File: config.mk
export PLATFORM = ihp-sg13g2
export DESIGN_NAME = mem_port_arbiter_flat
export DESIGN_NICKNAME = d
export VERILOG_FILES = /design/src/rtl/mem_port_arbiter_if.sv /design/src/rtl/mem_port_arbiter.sv /design/src/flat_wrapper.sv
export SDC_FILE = /design/constraint.sdc
export NUM_CORES = 1
export LEC_CHECK = 0
export BUFFER_PORTS_ARGS = -buffer_cell sg13g2_buf_2
export CORE_ASPECT_RATIO = 0.8
export CORE_MARGIN = 30
export CORE_UTILIZATION = 53
export CTS_CLUSTER_DIAMETER = 50
export CTS_CLUSTER_SIZE = 7
export DETAILED_ROUTE_END_ITERATION = 8
export HOLD_SLACK_MARGIN = 0.15
export PLACE_DENSITY_LB_ADDON = 0.05
export SYNTH_ARGS = -nofsm -noshare
export SYNTH_HDL_FRONTEND = slang
export SYNTH_SLANG_ARGS = --single-unit
File: constraint.sdc
create_clock -name clk -period 2.35 [get_ports clk]
set_input_delay 0.47 -clock clk [delete_from_list [all_inputs] [get_ports clk]]
set_output_delay 0.47 -clock clk [all_outputs]
set_load 0.005 [all_outputs]
File: src/rtl/mem_port_arbiter_if.sv
// rtl/mem_port_arbiter_if.sv - fetch, data and memory-side signal bundle for the unified memory port arbiter
interface mem_port_arbiter_if;
    logic        f_req;
    logic [63:0] f_addr;
    logic [31:0] f_rdata;
    logic        f_ack;
    logic        f_err;
    logic        f_stall;

    logic        d_req;
    logic        d_we;
    logic [63:0] d_addr;
    logic [63:0] d_wdata;
    logic [7:0]  d_wmask;
    logic [63:0] d_rdata;
    logic        d_ack;
    logic        d_err;
    logic        mem_stall;

    logic        m_req;
    logic        m_we;
    logic [63:0] m_addr;
    logic [63:0] m_wdata;
    logic [7:0]  m_wmask;
    logic [63:0] m_rdata;
    logic        m_ack;
    logic        m_err;

    // slave: the arbiter's view
    modport slave (
        input  f_req, f_addr, d_req, d_we, d_addr, d_wdata, d_wmask, m_rdata, m_ack, m_err,
        output f_rdata, f_ack, f_err, f_stall, d_rdata, d_ack, d_err, mem_stall,
        output m_req, m_we, m_addr, m_wdata, m_wmask
    );

    // master: pipeline stages plus memory, as seen from outside the arbiter
    modport master (
        output f_req, f_addr, d_req, d_we, d_addr, d_wdata, d_wmask, m_rdata, m_ack, m_err,
        input  f_rdata, f_ack, f_err, f_stall, d_rdata, d_ack, d_err, mem_stall,
        input  m_req, m_we, m_addr, m_wdata, m_wmask
    );
endinterface

File: src/rtl/mem_port_arbiter.sv
// rtl/mem_port_arbiter.sv - one-outstanding-transaction arbiter of the unified memory port, data priority with fetch starvation guard
module mem_port_arbiter #(
    parameter int STARVE_MAX  = 4,
    parameter int TIMEOUT_CYC = 255
) (
    input  logic               clk,
    input  logic               rst_n,
    mem_port_arbiter_if.slave  bus
);
    localparam int              SW         = (STARVE_MAX < 1) ? 1 : $clog2(STARVE_MAX + 1);
    localparam logic [SW-1:0]   STARVE_LIM = SW'(STARVE_MAX);
    localparam logic [7:0]      BUSY_LAST  = 8'(TIMEOUT_CYC - 1);

    typedef enum logic [1:0] {IDLE, F_BUSY, D_BUSY} state_t;

    state_t        state, state_next;
    logic [SW-1:0] starve_cnt;
    logic [7:0]    busy_cnt;
    logic          grant_f, grant_d, done, expire, owner_req;

    logic          m_req_q, m_we_q;
    logic [63:0]   m_addr_q, m_wdata_q;
    logic [7:0]    m_wmask_q;
    logic          f_ack_q, f_err_q, d_ack_q, d_err_q;
    logic [31:0]   f_rdata_q;
    logic [63:0]   d_rdata_q;

    logic          unused_bits;
    assign unused_bits = ^{bus.f_addr[1:0], bus.d_addr[2:0]};

    always_ff @(posedge clk or negedge rst_n) begin
        if (!rst_n) state <= IDLE;
        else        state <= state_next;
    end

    always_comb begin
        state_next = state;
        grant_f    = 1'b0;
        grant_d    = 1'b0;
        done       = 1'b0;
        expire     = 1'b0;
        owner_req  = (state == F_BUSY) ? bus.f_req : bus.d_req;
        case (state)
            IDLE: begin
                if (bus.d_req && !(bus.f_req && starve_cnt == STARVE_LIM)) begin
                    grant_d    = 1'b1;
                    state_next = D_BUSY;
                end else if (bus.f_req) begin
                    grant_f    = 1'b1;
                    state_next = F_BUSY;
                end
            end
            F_BUSY, D_BUSY: begin
                if (bus.m_ack)                  done   = 1'b1;
                else if (busy_cnt == BUSY_LAST) expire = 1'b1;
                if (bus.m_ack || busy_cnt == BUSY_LAST) state_next = IDLE;
            end
            default: state_next = IDLE;
        endcase
    end

    // busy_cnt is 0 in the first busy cycle, so expiry lands on busy cycle TIMEOUT_CYC
    always_ff @(posedge clk or negedge rst_n) begin
        if (!rst_n) begin
            starve_cnt <= '0;
            busy_cnt   <= '0;
        end else begin
            if (grant_f)
                starve_cnt <= '0;
            else if (grant_d && bus.f_req && starve_cnt != STARVE_LIM)
                starve_cnt <= starve_cnt + 1'b1;
            busy_cnt <= (state == IDLE) ? 8'd0 : busy_cnt + 8'd1;
        end
    end

    always_ff @(posedge clk or negedge rst_n) begin
        if (!rst_n) begin
            m_req_q   <= 1'b0;
            m_we_q    <= 1'b0;
            m_addr_q  <= '0;
            m_wdata_q <= '0;
            m_wmask_q <= '0;
            f_ack_q   <= 1'b0;
            f_err_q   <= 1'b0;
            f_rdata_q <= '0;
            d_ack_q   <= 1'b0;
            d_err_q   <= 1'b0;
            d_rdata_q <= '0;
        end else begin
            f_ack_q <= 1'b0;
            d_ack_q <= 1'b0;
            if (grant_f) begin
                m_req_q   <= 1'b1;
                m_we_q    <= 1'b0;
                m_addr_q  <= {bus.f_addr[63:3], 3'b000};
                m_wdata_q <= '0;
                m_wmask_q <= '0;
            end else if (grant_d) begin
                m_req_q   <= 1'b1;
                m_we_q    <= bus.d_we;
                m_addr_q  <= {bus.d_addr[63:3], 3'b000};
                m_wdata_q <= bus.d_wdata;
                m_wmask_q <= bus.d_wmask;
            end else if (done || expire) begin
                m_req_q   <= 1'b0;
            end
            // an owner that dropped its request gets no ACK, but the port is still released
            if ((done || expire) && owner_req) begin
                if (state == F_BUSY) begin
                    f_ack_q <= 1'b1;
                    f_err_q <= expire | bus.m_err;
                    if (done) f_rdata_q <= bus.f_addr[2] ? bus.m_rdata[63:32] : bus.m_rdata[31:0];
                end else begin
                    d_ack_q <= 1'b1;
                    d_err_q <= expire | bus.m_err;
                    if (done) d_rdata_q <= bus.m_rdata;
                end
            end
        end
    end

    assign bus.m_req     = m_req_q;
    assign bus.m_we      = m_we_q;
    assign bus.m_addr    = m_addr_q;
    assign bus.m_wdata   = m_wdata_q;
    assign bus.m_wmask   = m_wmask_q;
    assign bus.f_ack     = f_ack_q;
    assign bus.f_err     = f_err_q;
    assign bus.f_rdata   = f_rdata_q;
    assign bus.d_ack     = d_ack_q;
    assign bus.d_err     = d_err_q;
    assign bus.d_rdata   = d_rdata_q;
    assign bus.f_stall   = bus.f_req & ~f_ack_q;
    assign bus.mem_stall = bus.d_req & ~d_ack_q;
endmodule

File: src/flat_wrapper.sv
// flat-port wrapper written by rule: the top's interface ports become plain ports
module mem_port_arbiter_flat 
#(
    parameter int STARVE_MAX  = 4,
    parameter int TIMEOUT_CYC = 255
)
  (clk, rst_n, bus_f_req, bus_f_addr, bus_d_req, bus_d_we, bus_d_addr, bus_d_wdata, bus_d_wmask, bus_m_rdata, bus_m_ack, bus_m_err, bus_f_rdata, bus_f_ack, bus_f_err, bus_f_stall, bus_d_rdata, bus_d_ack, bus_d_err, bus_mem_stall, bus_m_req, bus_m_we, bus_m_addr, bus_m_wdata, bus_m_wmask);
  mem_port_arbiter_if bus_i ();
  input  logic clk;
  input  logic rst_n;
  input wire logic [$bits(bus_i.f_req)-1:0] bus_f_req;
  input wire logic [$bits(bus_i.f_addr)-1:0] bus_f_addr;
  input wire logic [$bits(bus_i.d_req)-1:0] bus_d_req;
  input wire logic [$bits(bus_i.d_we)-1:0] bus_d_we;
  input wire logic [$bits(bus_i.d_addr)-1:0] bus_d_addr;
  input wire logic [$bits(bus_i.d_wdata)-1:0] bus_d_wdata;
  input wire logic [$bits(bus_i.d_wmask)-1:0] bus_d_wmask;
  input wire logic [$bits(bus_i.m_rdata)-1:0] bus_m_rdata;
  input wire logic [$bits(bus_i.m_ack)-1:0] bus_m_ack;
  input wire logic [$bits(bus_i.m_err)-1:0] bus_m_err;
  output wire logic [$bits(bus_i.f_rdata)-1:0] bus_f_rdata;
  output wire logic [$bits(bus_i.f_ack)-1:0] bus_f_ack;
  output wire logic [$bits(bus_i.f_err)-1:0] bus_f_err;
  output wire logic [$bits(bus_i.f_stall)-1:0] bus_f_stall;
  output wire logic [$bits(bus_i.d_rdata)-1:0] bus_d_rdata;
  output wire logic [$bits(bus_i.d_ack)-1:0] bus_d_ack;
  output wire logic [$bits(bus_i.d_err)-1:0] bus_d_err;
  output wire logic [$bits(bus_i.mem_stall)-1:0] bus_mem_stall;
  output wire logic [$bits(bus_i.m_req)-1:0] bus_m_req;
  output wire logic [$bits(bus_i.m_we)-1:0] bus_m_we;
  output wire logic [$bits(bus_i.m_addr)-1:0] bus_m_addr;
  output wire logic [$bits(bus_i.m_wdata)-1:0] bus_m_wdata;
  output wire logic [$bits(bus_i.m_wmask)-1:0] bus_m_wmask;
  assign bus_i.f_req = bus_f_req;
  assign bus_i.f_addr = bus_f_addr;
  assign bus_i.d_req = bus_d_req;
  assign bus_i.d_we = bus_d_we;
  assign bus_i.d_addr = bus_d_addr;
  assign bus_i.d_wdata = bus_d_wdata;
  assign bus_i.d_wmask = bus_d_wmask;
  assign bus_i.m_rdata = bus_m_rdata;
  assign bus_i.m_ack = bus_m_ack;
  assign bus_i.m_err = bus_m_err;
  assign bus_f_rdata = bus_i.f_rdata;
  assign bus_f_ack = bus_i.f_ack;
  assign bus_f_err = bus_i.f_err;
  assign bus_f_stall = bus_i.f_stall;
  assign bus_d_rdata = bus_i.d_rdata;
  assign bus_d_ack = bus_i.d_ack;
  assign bus_d_err = bus_i.d_err;
  assign bus_mem_stall = bus_i.mem_stall;
  assign bus_m_req = bus_i.m_req;
  assign bus_m_we = bus_i.m_we;
  assign bus_m_addr = bus_i.m_addr;
  assign bus_m_wdata = bus_i.m_wdata;
  assign bus_m_wmask = bus_i.m_wmask;
  mem_port_arbiter #(.STARVE_MAX(STARVE_MAX), .TIMEOUT_CYC(TIMEOUT_CYC)) u_core (.clk(clk), .rst_n(rst_n), .bus(bus_i));
endmodule
# [Word-level counts from Yosys, hierarchy flattened]
# Index checks and enable logic that the tools add are counted.
# W data, S select, Z words.
[classes] muxes=34 n_addsub=2 eq_ne=7 bitwise=6 reduce_logical=18
[ops] cell="$mux W64" n=4
[ops] cell="$mux W32" n=1
[ops] cell="$mux W8" n=3
[ops] cell="$mux W1" n=20
[ops] cell="$add A8 B1 Y8 const B" n=1
[ops] cell="$eq A8 B8 Y1 const B" n=1
[ops] cell="$mux W2" n=3
[ops] cell="$mux W3" n=2
[ops] cell="$reduce_and A2 Y1" n=3
[ops] cell="$reduce_and A3 Y1" n=2
[ops] cell="$logic_and A1 B1 Y1" n=5
[ops] cell="$pmux W2 S2" n=1
[ops] cell="$reduce_bool A2 Y1" n=2
[ops] cell="$add A3 B1 Y3 const B" n=1
[ops] cell="$eq A3 B3 Y1 const B" n=1
[ops] cell="$ne A3 B2 Y1 const B" n=1
[ops] cell="$ne A3 B3 Y1 const B" n=1
[ops] cell="$not A1 Y1" n=3
[ops] cell="$reduce_bool A3 Y1" n=1
[ops] cell="$and A1 B1 Y1" n=2
[ops] cell="$eq A2 B1 Y1 const B" n=1
[ops] cell="$eq A2 B2 Y1 const B" n=1
[ops] cell="$logic_not A2 Y1" n=1
[ops] cell="$logic_or A1 B1 Y1" n=2
[ops] cell="other kinds (4)" n=4
[totals] register_bits=251

# [Depth between registers and ports, before layout]
# Gate-level depths: netlist of run 1.
[logic_depth] word_depth=10 depth_mapped=8 depth_no_buf=4

# [Worst setup path before layout of run 1]
# No wires, ideal clock.
[synth_path] kind="input -> register" startpoint="in bus_f_req" endpoint="reg u_core.m_wdata_q[50] (netlist: u_core.bus.m_wdata[50])" setup_ns=0.126 required_ns=2.224 slack_ns=1.117 cell_stages=8 path_buffers=4 arrival_time_ns=1.107 cell_sequence="buf_8 -> and2_1 -> a21oi_2 -> buf_4 -> nand2_2 -> buf_4 -> buf_8 -> o21ai_1"
[synth_between] elab_chain_len=6
[synth_rtl] element="start, declared" line_no="flat_wrapper.sv:11" rtl="input wire logic [$bits(bus_i.f_req)-1:0] bus_f_req;"
[synth_rtl] element="$logic_and A1 B1 Y1" line_no="mem_port_arbiter.sv:45" rtl="if (bus.d_req && !(bus.f_req && starve_cnt == STARVE_LIM)) begin"
[synth_rtl] element="$logic_not A1 Y1" line_no="mem_port_arbiter.sv:45"
[synth_rtl] element="$logic_and A1 B1 Y1" line_no="mem_port_arbiter.sv:45"
[synth_rtl] element="$mux W1" line_no="mem_port_arbiter.sv:45"
[synth_rtl] element="$mux W1" line_no="mem_port_arbiter.sv:43" rtl="case (state)"
[synth_rtl] element="$mux W64 / $reduce_bool A2 Y1 (equally long branches)"
[synth_rtl] element="end signal, assigned" line_no="mem_port_arbiter.sv:102" rtl="m_wdata_q <= bus.d_wdata;"
[synth_rtl] element="end, declared" line_no="mem_port_arbiter.sv:22" rtl="logic [63:0] m_addr_q, m_wdata_q;"
# Parallel ways exist; a longest one is shown, timed or not.
# A chain may end at the register's enable or synchronous reset.

# [Worst setup path after layout of run 1]
[layout_path] startpoint="reg u_core.state[1]" endpoint="reg u_core.d_rdata_q[37] (netlist: u_core.bus.d_rdata[37])"
[layout_between] elab_chain_len=6
[layout_rtl] element="start, declared" line_no="mem_port_arbiter.sv:16" rtl="state_t state, state_next;"
[layout_rtl] element="start signal, assigned" line_no="mem_port_arbiter.sv:33" rtl="else state <= state_next;"
[layout_rtl] element="$eq A2 B2 Y1 / $eq A2 B1 Y1 (equally long branches)" line_no="mem_port_arbiter.sv:43, mem_port_arbiter.sv:42, mem_port_arbiter.sv:109"
[layout_rtl] element="$reduce_or A2 Y1" line_no="mem_port_arbiter.sv:43"
[layout_rtl] element="$mux W1" line_no="mem_port_arbiter.sv:43"
[layout_rtl] element="$logic_or A1 B1 Y1" line_no="mem_port_arbiter.sv:108" rtl="if ((done || expire) && owner_req) begin"
[layout_rtl] element="$logic_and A1 B1 Y1" line_no="mem_port_arbiter.sv:108"
[layout_rtl] element="$reduce_and A3 Y1 (no line) *"
[layout_rtl] element="end signal, assigned" line_no="mem_port_arbiter.sv:116" rtl="if (done) d_rdata_q <= bus.m_rdata;"
[layout_rtl] element="end, declared" line_no="mem_port_arbiter.sv:26" rtl="logic [63:0] d_rdata_q;"
# Every way passes the cells marked *; elsewhere a longest branch is shown, timed or not.

==> flow_results.xml, run 1 <==
<?xml version="1.0" encoding="UTF-8"?>
<metrics>
  <group name="outcome">
    <metric name="run_status" unit="">completed</metric>
  </group>
  <group name="detailed_routing">
    <metric name="via_count" unit="">9828</metric>
    <metric name="drtAntennaViolNets" unit="">0</metric>
    <metric name="vias_per_cell" unit="">5.78</metric>
    <metric name="post-route-drc-count" unit="">0</metric>
    <metric name="avgRoutedWirePerCell" unit="um">34.5</metric>
    <metric name="wirelength_metal2" unit="mm">31.4</metric>
    <metric name="detailroute.wirelength.metal4" unit="mm">1.63</metric>
    <metric name="iteration_0_drc_markers" unit="">591</metric>
    <metric name="wl" unit="mm">58.6</metric>
    <metric name="routed-wl-metal3" unit="mm">25.6</metric>
    <metric name="drt_first_pass_iters" unit="">4</metric>
  </group>
  <group name="clock_network">
    <metric name="clkSlewWorstSetupHoldPaths" unit="ns">0.02</metric>
    <metric name="sinks_on_clock_net" unit="">248</metric>
    <metric name="ctsHoldBuffers" unit="">0</metric>
    <metric name="numCtsBuffers" unit="">47</metric>
    <metric name="clock_latency" unit="ns">0.30</metric>
    <metric name="tritoncts" unit="">done</metric>
    <metric name="clock_path_buffers" unit="">3</metric>
    <metric name="htreeDepth" unit="">3</metric>
    <metric name="cts_setup_buffers" unit="">0</metric>
    <metric name="clk_root_buffer_cell" unit="">buf_8</metric>
    <metric name="postCtsResizedCells" unit="">0</metric>
  </group>
  <group name="die">
    <metric name="core.rowCount" unit="">45</metric>
    <metric name="floorplan.initialDensity" unit="%">54.0</metric>
    <metric name="die-area" unit="sq mm">0.0643</metric>
    <metric name="num_io_pins" unit="">511</metric>
    <metric name="core_region_area" unit="sq mm">0.0367</metric>
    <metric name="dieHeight" unit="um">233</metric>
    <metric name="tap_cells" unit="">0</metric>
    <metric name="die_width" unit="um">276</metric>
  </group>
  <group name="critical_path">
    <metric name="critical_path_class" unit="">reg2reg</metric>
    <metric name="cp_data_required_time" unit="ns">2.53</metric>
    <metric name="start_kind" unit="">flip-flop</metric>
    <metric name="crit_chain" unit="">nor2b_2 -&gt; and2_1 -&gt; and2_1 -&gt; buf_4 -&gt; buf_1 -&gt; mux2_1</metric>
    <metric name="critical_path_cell_with_the_highest_stage_delay" unit="">and2_1</metric>
    <metric name="crit_fanout" unit="">8</metric>
    <metric name="slowest_delay" unit="ns">0.25</metric>
    <metric name="endpoint_kind" unit="">flip-flop</metric>
    <metric name="critical_path.most_common_cell" unit="">and2_1</metric>
    <metric name="worst-r2r-cell-count" unit="">6</metric>
    <metric name="timing.critical_path.arrival" unit="ns">1.67</metric>
  </group>
  <group name="final_layout">
    <metric name="post_route_cells_drive_above_1_share" unit="%">33.7</metric>
    <metric name="nets" unit="">1963</metric>
    <metric name="instances_no_fill" unit="">1701</metric>
    <metric name="fillers" unit="">1678</metric>
    <metric name="syn2layout_area_growth" unit="%">35.1</metric>
    <metric name="final-seq-area" unit="sq mm">0.0121</metric>
    <metric name="n_antenna_cell" unit="">0</metric>
    <metric name="area_of_the_multi_input_gates" unit="sq mm">0.00636</metric>
  </group>
  <group name="synthesis">
    <metric name="postSynthAreaPerCell" unit="sq um">18.6</metric>
    <metric name="yosysWarningCount" unit="">1</metric>
    <metric name="count_of_distinct_cell_types_in_the_synthesized_netlist" unit="">29</metric>
    <metric name="synth_simple_gate_area_share" unit="%">18.5</metric>
    <metric name="postSynth.topFlopCell" unit="">dfrbpq_1</metric>
    <metric name="synthXorXnorAreaFrac" unit="%">0.513</metric>
    <metric name="ys_ff_latch" unit="">248</metric>
    <metric name="synthCells" unit="">1065</metric>
    <metric name="yosysSeqAreaShare" unit="%">61.4</metric>
    <metric name="fraction_of_the_mapped_netlist_area_in_compound_gates" unit="%">7.25</metric>
    <metric name="syn-cell-area" unit="sq mm">0.0198</metric>
    <metric name="dominant_combinational_cell_family_by_area_after_synthesis" unit="">simple AND/OR/NAND/NOR gates</metric>
    <metric name="yosys-mux-area-fraction" unit="%">5.87</metric>
  </group>
  <group name="worst_hold_path">
    <metric name="min-delay-path-class" unit="">reg2reg</metric>
    <metric name="min_path_cells" unit="">2</metric>
  </group>
  <group name="sta">
    <metric name="slew_violations" unit="">0</metric>
    <metric name="period_needed" unit="ns">1.49</metric>
    <metric name="grt_setup_unrepaired" unit="">no</metric>
    <metric name="max_freq" unit="MHz">672</metric>
    <metric name="slew_headroom" unit="%">83.4</metric>
    <metric name="finalClockSkew" unit="ns">0.00866</metric>
    <metric name="fin_hold_ws" unit="ns">0.280</metric>
    <metric name="fin_tns_setup" unit="ns">0</metric>
    <metric name="fanout_violations" unit="">0</metric>
    <metric name="hold_violations" unit="">0</metric>
    <metric name="setup_viol_count_final" unit="">0</metric>
    <metric name="worstMarginPinSlew" unit="ns">0.416</metric>
    <metric name="fin_crit_sh" unit="%">63.4</metric>
  </group>
  <group name="run">
    <metric name="drv_cap" unit="">0</metric>
  </group>
  <group name="pwr">
    <metric name="maximum_vdd_ir_drop" unit="mV">9.31</metric>
    <metric name="power_density" unit="mW/mm^2">644</metric>
    <metric name="power.static_leakage" unit="nW">823</metric>
  </group>
  <group name="placement">
    <metric name="dp_hpwl" unit="mm">49.2</metric>
    <metric name="place.detailed.instances" unit="">1643</metric>
    <metric name="placement.io_buffers" unit="">502</metric>
    <metric name="routability_congestion_estimate" unit="">0.633</metric>
  </group>
  <group name="global_routing">
    <metric name="grt_pass1_vias" unit="">10100</metric>
    <metric name="grt_usage" unit="%">11.6</metric>
    <metric name="first_pass_grt_wire_length" unit="mm">82.6</metric>
    <metric name="grt_max_degree" unit="">9</metric>
    <metric name="globalRouteOverflowTotal" unit="">0</metric>
    <metric name="number_of_antenna_violations_at_the_first_check_in_global_routing" unit="">0</metric>
  </group>
</metrics>
==> critical path, delay by kind of cell (launching register included) <==
kind	cells	cell delay [ns]
buffers and inverters	2	0.42
flip-flops	1	0.20
multiplexers	1	0.22
AND/OR/NAND/NOR	3	0.51
==> cell type report <==
| cell class | instances | share of cell area (%) |
|---|---|---|
| clock buffer | 50 | 7.67 |
| clock inverter | 8 | 0.210 |
| inverter | 67 | 1.37 |
| multi-input combinational | 666 | 23.8 |
| sequential | 248 | 45.4 |
| tie | 3 | 0.0814 |
| timing repair buffer | 659 | 21.5 |
==> sequential cells by signal, summed over array words and instances (netlist names) <==
signal	cells
u_core.starve_cnt	3
u_core.bus.f_err	1
u_core.bus.d_rdata	64
u_core.busy_cnt	8
u_core.bus.m_wdata	64
u_core.bus.f_ack	1
u_core.bus.m_wmask	8
u_core.bus.f_rdata	32
u_core.bus.m_addr	61
u_core.state	2
u_core.bus.m_we	1
u_core.bus.m_req	1
u_core.bus.d_err	1
u_core.bus.d_ack	1
==> cells in the mapped netlist (all sizes together) (2+ instances only) <==
cell    number  share of area (%)
a21o         4               0.26
a21oi       52                2.4
a22oi        2               0.11
and2         4               0.18
buf         83                4.6
dfrbpq     248                 61
inv         67                1.9
mux2        64                5.9
nand2      126                4.6
nand2b       3               0.14
nand3        2              0.092
nand4        4               0.22
nor2        78                2.9
nor2b       35                1.6
nor3       185                8.5
o21ai       97                4.4
or2          2              0.092
xnor2        5               0.37
xor2         2               0.15
==> layer usage <==
metal / GRT usage, % / up-vias / part of all wire [%]
Metal5: 0 / - / 0.0051
Metal4: 0.0933 / 2 / 2.8
Metal2: 29.3 / 4584 / 54
Metal3: 18.0 / 228 / 44
Metal1: - / 5014 / -
==> where the power goes <==
group	total, mW	switching (mW)	internal [mW]
combinational	4.19	2.20	1.99
clock	4.11	1.32	2.79
sequential	8.94	0.635	8.30
==> path summary, 6_finish.rpt <==
check	from	end	slack [ns]
max in group asynchronous	rst_n	u_core.bus.m_addr[17]	1.24
hold reg to reg	u_core.bus.m_wdata[58]	u_core.bus.m_wdata[58]	0.28
min in group asynchronous	rst_n	u_core.bus.f_rdata[26]	0.40
hold / removal	u_core.bus.m_wdata[58]	u_core.bus.m_wdata[58]	0.28
setup reg to reg	u_core.state[1]	u_core.bus.d_rdata[37]	0.86
setup / recovery	u_core.state[1]	u_core.bus.d_rdata[37]	0.86
==> cell families after synthesis <==
logic type,after synthesis
AND/OR/NAND/NOR,440
XOR/XNOR,7
flip-flops,248
multiplexers,64
buffers and inverters,150
AO/OA/AOI/OAI,155
other,1
==> cell usage in the layout (no fill, tap or decap) <==
master,synthesis,final
nor4_2,1,1
buf_2,39,508
inv_2,1,2
buf_16,0,40
buf_4,6,3
and2_1,4,4
nand2_1,125,125
xor2_1,2,2
nor3_1,185,185
buf_1,26,147
nand2_2,1,1
nor2_1,75,75
buf_8,12,11
nor2b_1,34,34
or2_1,2,2
nand3_1,2,2
xnor2_1,5,5
nand4_1,4,4
a21oi_2,2,2
dfrbpq_1,248,248
a21oi_1,50,50
a21o_1,4,4
a22oi_1,2,2
o21ai_1,97,97
nor2_2,3,3
nor2b_2,1,1
mux2_1,64,64
inv_4,0,2
inv_1,66,71
nand2b_1,3,3
tielo,1,3
==> through the flow <==
stage | setup WS, ns | utilization (%) | power (mW) | cell area (sq um)
floorplan | 1.12 | - | 10.7 | 19800
global placement | 0.633 | 67.2 | 13.1 | 24600
detailed placement | 0.615 | 67.2 | 13.2 | 24600
CTS | 0.849 | 73.0 | 17.3 | 26700
global route | 0.714 | 73.0 | 18.0 | 26700
finish | 0.861 | 73.0 | 17.2 | 26700
Note: power is estimated with default switching activity, not from simulation.
==> run 2: changes to the inputs <==
--- a/config.mk
+++ b/config.mk
@@ -8,7 +8,7 @@
 export BUFFER_PORTS_ARGS = -buffer_cell sg13g2_buf_2
 export CORE_ASPECT_RATIO = 0.8
 export CORE_MARGIN = 30
-export CORE_UTILIZATION = 53
+export CORE_UTILIZATION = 49
 export CTS_CLUSTER_DIAMETER = 50
 export CTS_CLUSTER_SIZE = 7
 export DETAILED_ROUTE_END_ITERATION = 8
==> constraint.sdc (replaced) <==
create_clock -name clk -period 1.5 [get_ports clk]
set_input_delay 0.3 -clock clk [delete_from_list [all_inputs] [get_ports clk]]
set_output_delay 0.3 -clock clk [all_outputs]
set_load 0.005 [all_outputs]
==> run 2 against run 1 <==
Cell area up 4.1%. Final cell count is 3.8% higher. Die area is 6.2% higher. Worst hold slack worse by 0.11 ns. Clock-buffer cell count is 2 higher. Sequential share of layout area is 1.8 points lower. Sequential power rose by 57%.
==> flow_results.xml, run 2 (same netlist as run 1, synthesis figures left out) <==
<?xml version="1.0" encoding="UTF-8"?>
<metrics>
  <group name="global_routing">
    <metric name="grt_pass1_vias" unit="">10600</metric>
    <metric name="globalRouteOverflowTotal" unit="">0</metric>
    <metric name="grt_usage" unit="%">11.3</metric>
    <metric name="first_pass_grt_wire_length" unit="mm">85.7</metric>
    <metric name="grt_max_degree" unit="">9</metric>
    <metric name="number_of_antenna_violations_at_the_first_check_in_global_routing" unit="">0</metric>
  </group>
  <group name="pwr">
    <metric name="maximum_vdd_ir_drop" unit="mV">28.6</metric>
    <metric name="power_density" unit="mW/mm^2">987</metric>
    <metric name="clock_power_share" unit="%">24.2</metric>
    <metric name="power_frac_comb" unit="%">24.8</metric>
    <metric name="internal-power" unit="mW">20.8</metric>
    <metric name="power.sequential.fraction" unit="%">51.0</metric>
    <metric name="power.static_leakage" unit="nW">980</metric>
    <metric name="swShare" unit="%">24.5</metric>
    <metric name="total_power" unit="mW">27.5</metric>
    <metric name="power.switching" unit="mW">6.72</metric>
  </group>
  <group name="final_layout">
    <metric name="post_route_cells_drive_above_1_share" unit="%">34.5</metric>
    <metric name="syn2layout_area_growth" unit="%">40.6</metric>
    <metric name="most_used_cells_in_the_layout_excluding_fill_and_tap_cells" unit="">buf_2, dfrbpq_1, nor3_1, nand2_1, buf_1</metric>
    <metric name="nets" unit="">2023</metric>
    <metric name="layout.cells.most_common" unit="">buf_2</metric>
    <metric name="n_antenna_cell" unit="">0</metric>
    <metric name="final_area" unit="sq mm">0.0278</metric>
    <metric name="final_core_utilization" unit="%">69.9</metric>
  </group>
  <group name="placement">
    <metric name="detailed_place.area" unit="sq mm">0.0248</metric>
    <metric name="dp_hpwl" unit="mm">49.8</metric>
    <metric name="placement.io_buffers" unit="">502</metric>
    <metric name="routability_congestion_estimate" unit="">0.644</metric>
  </group>
  <group name="sta">
    <metric name="hold_violations" unit="">0</metric>
    <metric name="grt_setup_unrepaired" unit="">no</metric>
    <metric name="slew_violations" unit="">0</metric>
    <metric name="max_freq" unit="MHz">771</metric>
    <metric name="finalClockSkew" unit="ns">0.0124</metric>
    <metric name="worstMarginPinSlew" unit="ns">0.291</metric>
    <metric name="fin_hold_ws" unit="ns">0.175</metric>
    <metric name="fin_tns_setup" unit="ns">0</metric>
    <metric name="period_needed" unit="ns">1.30</metric>
    <metric name="fanout_violations" unit="">0</metric>
    <metric name="fin_crit_sh" unit="%">86.5</metric>
    <metric name="setup_viol_count_final" unit="">0</metric>
    <metric name="slew_headroom" unit="%">88.4</metric>
  </group>
  <group name="clock_network">
    <metric name="clock_path_buffers" unit="">3</metric>
    <metric name="clock_latency" unit="ns">0.31</metric>
    <metric name="cts_setup_buffers" unit="">0</metric>
    <metric name="numCtsBuffers" unit="">48</metric>
    <metric name="htreeDepth" unit="">3</metric>
    <metric name="tritoncts" unit="">done</metric>
    <metric name="clkSlewWorstSetupHoldPaths" unit="ns">0.03</metric>
    <metric name="clk_root_buffer_cell" unit="">buf_8</metric>
    <metric name="sinks_on_clock_net" unit="">248</metric>
  </group>
  <group name="detailed_routing">
    <metric name="drtAntennaViolNets" unit="">0</metric>
    <metric name="detailroute.wirelength.metal4" unit="mm">1.82</metric>
    <metric name="wl" unit="mm">62.5</metric>
    <metric name="iteration_0_drc_markers" unit="">635</metric>
    <metric name="wirelength_metal2" unit="mm">33.7</metric>
    <metric name="routed-wl-metal3" unit="mm">26.9</metric>
    <metric name="post-route-drc-count" unit="">0</metric>
    <metric name="via_count" unit="">10300</metric>
    <metric name="vias_per_cell" unit="">5.81</metric>
    <metric name="avgRoutedWirePerCell" unit="um">35.4</metric>
    <metric name="drt_first_pass_iters" unit="">5</metric>
  </group>
  <group name="critical_path">
    <metric name="r2r_start" unit="">u_core.starve_cnt[0]</metric>
    <metric name="slowest_delay" unit="ns">0.25</metric>
    <metric name="cp_data_required_time" unit="ns">1.65</metric>
    <metric name="critical_path_cell_with_the_highest_stage_delay" unit="">dfrbpq_1</metric>
    <metric name="critical_path.top_delay_family" unit="">compound AO/OA/AOI/OAI gates</metric>
    <metric name="timing.critical_path.arrival" unit="ns">1.45</metric>
    <metric name="endpoint_kind" unit="">flip-flop</metric>
    <metric name="start_point_of_the_critical_path" unit="">u_core.starve_cnt[0]</metric>
    <metric name="critical_path_class" unit="">reg2reg</metric>
    <metric name="crit_fanout" unit="">8</metric>
    <metric name="timing.critical_path.buf_inv" unit="">2</metric>
    <metric name="start_kind" unit="">flip-flop</metric>
    <metric name="crit_chain" unit="">nor2_2 -&gt; a21oi_2 -&gt; nand2_2 -&gt; buf_4 -&gt; buf_1 -&gt; o21ai_1</metric>
  </group>
  <group name="die">
    <metric name="core_region_area" unit="sq mm">0.0398</metric>
    <metric name="die-area" unit="sq mm">0.0683</metric>
    <metric name="floorplan.initialDensity" unit="%">49.7</metric>
    <metric name="die_width" unit="um">285</metric>
    <metric name="num_io_pins" unit="">511</metric>
    <metric name="tap_cells" unit="">0</metric>
    <metric name="dieHeight" unit="um">240</metric>
    <metric name="core.rowCount" unit="">47</metric>
  </group>
  <group name="outcome">
    <metric name="run_status" unit="">completed</metric>
  </group>
  <group name="worst_hold_path">
    <metric name="min-delay-path-class" unit="">in2reg</metric>
    <metric name="min-delay-start" unit="">bus_d_wdata[47]</metric>
  </group>
  <group name="run">
    <metric name="drv_cap" unit="">0</metric>
  </group>
</metrics>
-- run 2: what timing repair did --
| action | 4_1_cts | 5_1_grt |
|---|---|---|
| hold buffers | 37 | 13 |
| endpoints found under the hold margin | 37 | 13 |
| resized for setup | 0 | 0 |
| endpoints found under the setup margin | 0 | 0 |
-- run 2: worst reg2reg max path: cells and delay by family (launching register included) --
| family | cells | stage delay [ns] |
|---|---|---|
| AO/OA/AOI/OAI | 2 | 0.35 |
| AND/OR/NAND/NOR | 2 | 0.26 |
| flip-flops | 1 | 0.25 |
| buffers and inverters | 2 | 0.27 |
-- run 2: cell type report --
| class | instances | area (sq um) |
|---|---|---|
| multi-input combinational | 666 | 6360 |
| fill | 1836 | 12000 |
| tie | 3 | 21.8 |
| timing repair buffer | 718 | 6770 |
| clock inverter | 12 | 72.6 |
| sequential | 248 | 12100 |
| inverter | 67 | 367 |
| clock buffer | 52 | 2100 |
-- run 2: per-layer routing --
| metal | up-vias | global-route usage [%] | share of wire, % |
|---|---|---|---|
| Metal1 | 5149 | - | - |
| Metal2 | 4905 | 28.2 | 54 |
| Metal3 | 198 | 17.7 | 43 |
| Metal4 | 2 | 0.344 | 2.9 |
| Metal5 | - | 0.0707 | 0.17 |
-- run 2: path summary, 6_finish.rpt --
kind                            slack [ns]                     end  cells after the start
worst min-delay path                  0.17  u_core.bus.m_wdata[47]                      3
max in group asynchronous             0.67        u_core.bus.d_ack                      4
worst max-delay path                  0.20  u_core.bus.m_wdata[22]                      6
worst max register to register        0.20  u_core.bus.m_wdata[22]                      6
min in group asynchronous             0.38   u_core.bus.m_addr[24]                      2
worst min register to register        0.28  u_core.bus.f_rdata[23]                      2
-- run 2: power groups by stage --
stage	Sequential, mW	Combinational (mW)	Clock (mW)
floorplan	13.9	2.86	0
global placement	14.0	6.67	0
detailed placement	14.0	6.75	0
CTS	14.0	6.82	6.63
global route	14.2	7.48	6.91
finish	14.0	6.82	6.64
-- run 2: per-stage QoR --
stage	std cells	setup WS, ns
3_3_place_gp	1652	0.134
3_5_place_dp	1652	0.0889
4_1_cts	1753	0.198
2_1_floorplan	1067	0.437
5_1_grt	1766	0.103
6_report	1766	0.203
==> run 3: changes to the inputs <==
--- a/config.mk
+++ b/config.mk
@@ -6,7 +6,6 @@
 export NUM_CORES = 1
 export LEC_CHECK = 0
 export BUFFER_PORTS_ARGS = -buffer_cell sg13g2_buf_2
-export CORE_ASPECT_RATIO = 0.8
 export CORE_MARGIN = 30
 export CORE_UTILIZATION = 49
 export CTS_CLUSTER_DIAMETER = 50
==> run 3 against run 2 <==
First-iteration DRC count shrank 12%. Clock skew shrank 0.0024 ns. Worst setup slack gained 0.048 ns. Total power is essentially flat. Sequential share of layout area grew 0.35 points. Clock-buffer cell count grew 1. Worst hold slack is essentially flat. Register-to-register slack gained 0.05 ns. Critical path type unchanged. Largest power group unchanged. Highest routed layer is now Metal4.
==> flow_results.xml, run 3 (same netlist as run 1, synthesis figures left out) <==
<?xml version="1.0" encoding="UTF-8"?>
<metrics>
  <group name="sta">
    <metric name="worst_slack" unit="ns">0.251</metric>
    <metric name="finalClockSkew" unit="ns">0.0100</metric>
    <metric name="max_freq" unit="MHz">800</metric>
    <metric name="period_needed" unit="ns">1.25</metric>
    <metric name="slew_violations" unit="">0</metric>
    <metric name="grt_setup_unrepaired" unit="">no</metric>
    <metric name="slew_headroom" unit="%">89.7</metric>
    <metric name="hold_violations" unit="">0</metric>
    <metric name="fin_crit_sh" unit="%">83.3</metric>
    <metric name="setup_viol_count_final" unit="">0</metric>
    <metric name="fanout_violations" unit="">0</metric>
    <metric name="worstMarginPinSlew" unit="ns">0.258</metric>
    <metric name="fin_tns_setup" unit="ns">0</metric>
  </group>
  <group name="run">
    <metric name="drv_cap" unit="">0</metric>
  </group>
  <group name="clock_network">
    <metric name="clock_latency" unit="ns">0.31</metric>
    <metric name="clk_root_buffer_cell" unit="">buf_8</metric>
    <metric name="ctsHoldBuffers" unit="">18</metric>
    <metric name="postCtsResizedCells" unit="">0</metric>
    <metric name="tritoncts" unit="">done</metric>
    <metric name="clock_path_buffers" unit="">3</metric>
    <metric name="htreeDepth" unit="">3</metric>
    <metric name="numCtsBuffers" unit="">49</metric>
    <metric name="sinks_on_clock_net" unit="">248</metric>
    <metric name="clkSlewWorstSetupHoldPaths" unit="ns">0.02</metric>
    <metric name="cts_setup_buffers" unit="">0</metric>
  </group>
  <group name="detailed_routing">
    <metric name="via_count" unit="">9921</metric>
    <metric name="wirelength_metal2" unit="mm">30.6</metric>
    <metric name="drtAntennaViolNets" unit="">0</metric>
    <metric name="vias_per_cell" unit="">5.67</metric>
    <metric name="drt_first_pass_iters" unit="">4</metric>
    <metric name="post-route-drc-count" unit="">0</metric>
    <metric name="iteration_0_drc_markers" unit="">556</metric>
    <metric name="routed-wl-metal3" unit="mm">27.7</metric>
    <metric name="wl" unit="mm">60.0</metric>
    <metric name="detailroute.wirelength.metal4" unit="mm">1.77</metric>
    <metric name="avgRoutedWirePerCell" unit="um">34.3</metric>
  </group>
  <group name="placement">
    <metric name="placement.io_buffers" unit="">502</metric>
    <metric name="place_worst_setup_slack" unit="ns">0.101</metric>
    <metric name="dp_hpwl" unit="mm">49.3</metric>
    <metric name="routability_congestion_estimate" unit="">0.638</metric>
  </group>
  <group name="pwr">
    <metric name="power_density" unit="mW/mm^2">995</metric>
    <metric name="power.static_leakage" unit="nW">1000</metric>
    <metric name="total_power" unit="mW">27.5</metric>
    <metric name="maximum_vdd_ir_drop" unit="mV">26.2</metric>
  </group>
  <group name="final_layout">
    <metric name="most_used_cells_in_the_layout_excluding_fill_and_tap_cells" unit="">buf_2, dfrbpq_1, nor3_1, nand2_1, buf_1</metric>
    <metric name="post_route_cells_drive_above_1_share" unit="%">35.3</metric>
    <metric name="syn2layout_area_growth" unit="%">39.5</metric>
    <metric name="nets" unit="">2007</metric>
    <metric name="n_antenna_cell" unit="">0</metric>
    <metric name="fillers" unit="">1919</metric>
    <metric name="layout.cells.most_common" unit="">buf_2</metric>
  </group>
  <group name="die">
    <metric name="tap_cells" unit="">0</metric>
    <metric name="die-area" unit="sq mm">0.0681</metric>
    <metric name="die_width" unit="um">261</metric>
    <metric name="floorplan.initialDensity" unit="%">49.2</metric>
    <metric name="num_io_pins" unit="">511</metric>
    <metric name="core.rowCount" unit="">53</metric>
    <metric name="dieHeight" unit="um">261</metric>
    <metric name="core_region_area" unit="sq mm">0.0402</metric>
  </group>
  <group name="critical_path">
    <metric name="start_kind" unit="">flip-flop</metric>
    <metric name="critical_path_class" unit="">reg2reg</metric>
    <metric name="r2r_start" unit="">u_core.state[0]</metric>
    <metric name="endpoint_kind" unit="">flip-flop</metric>
    <metric name="crit_fanout" unit="">7</metric>
    <metric name="timing.critical_path.arrival" unit="ns">1.41</metric>
    <metric name="start_point_of_the_critical_path" unit="">u_core.state[0]</metric>
    <metric name="cp_data_required_time" unit="ns">1.66</metric>
  </group>
  <group name="worst_hold_path">
    <metric name="min-delay-path-class" unit="">in2reg</metric>
    <metric name="min-delay-start" unit="">bus_d_wdata[30]</metric>
  </group>
  <group name="global_routing">
    <metric name="number_of_antenna_violations_at_the_first_check_in_global_routing" unit="">0</metric>
    <metric name="globalRouteOverflowTotal" unit="">0</metric>
    <metric name="grt_pass1_vias" unit="">10500</metric>
    <metric name="first_pass_grt_wire_length" unit="mm">84.5</metric>
    <metric name="grt_max_degree" unit="">9</metric>
    <metric name="grt_usage" unit="%">11.2</metric>
  </group>
  <group name="outcome">
    <metric name="run_status" unit="">completed</metric>
  </group>
</metrics>
run 3: power breakdown:
| part | internal [mW] | switching, mW |
|---|---|---|
| Clock | 4.57 | 2.15 |
| Sequential | 13.0 | 0.997 |
| Combinational | 3.29 | 3.45 |
| Total | 20.9 | 6.60 |
run 3: area by class of cell:
class	count	area, sq um	share of cell area, %
Tie cell	3	21.8	0.0789
Clock buffer	53	2140	7.76
Timing Repair Buffer	701	6500	23.5
Multi-Input combinational cell	666	6360	23.0
Sequential cell	248	12100	44.0
Inverter	67	367	1.33
Clock inverter	11	72.6	0.263
run 3: through the flow:
| stage | hold WS (ns) | instances | utilization (%) | cell area, sq um |
|---|---|---|---|---|
| floorplan | 0.270 | 1067 | - | 19800 |
| global placement | 0.270 | 1660 | 62.2 | 25000 |
| detailed placement | 0.275 | 1660 | 62.2 | 25000 |
| CTS | 0.150 | 1742 | 68.4 | 27500 |
| global route | 0.150 | 1749 | 68.7 | 27600 |
| finish | 0.174 | 1749 | 68.7 | 27600 |
run 3: critical path: stages (launching register included):
cell      delay (ns)
dfrbpq_1        0.20
or2_1           0.23
a21oi_2         0.16
buf_4           0.16
buf_1           0.16
nor2_1          0.07
nor3_1          0.12
run 3: layer usage:
metal | global-route usage, % | part of all wire, % | up-vias
Metal1 | - | - | 5102
Metal2 | 26.7 | 51 | 4642
Metal3 | 18.4 | 46 | 177
Metal4 | 0.420 | 2.9 | 0
Metal5 | 0 | 0 | -
run 3: final timing paths:
path                                          end  slack, ns  cells past startpoint
max in group asynchronous  u_core.bus.m_wdata[35]       0.68                      4
min in group asynchronous   u_core.bus.f_rdata[3]       0.40                      2
max reg2reg                 u_core.bus.m_addr[28]       0.25                      6
min reg2reg                u_core.bus.f_rdata[16]       0.28                      2
max                         u_core.bus.m_addr[28]       0.25                      6
min                        u_core.bus.m_wdata[30]       0.17                      3
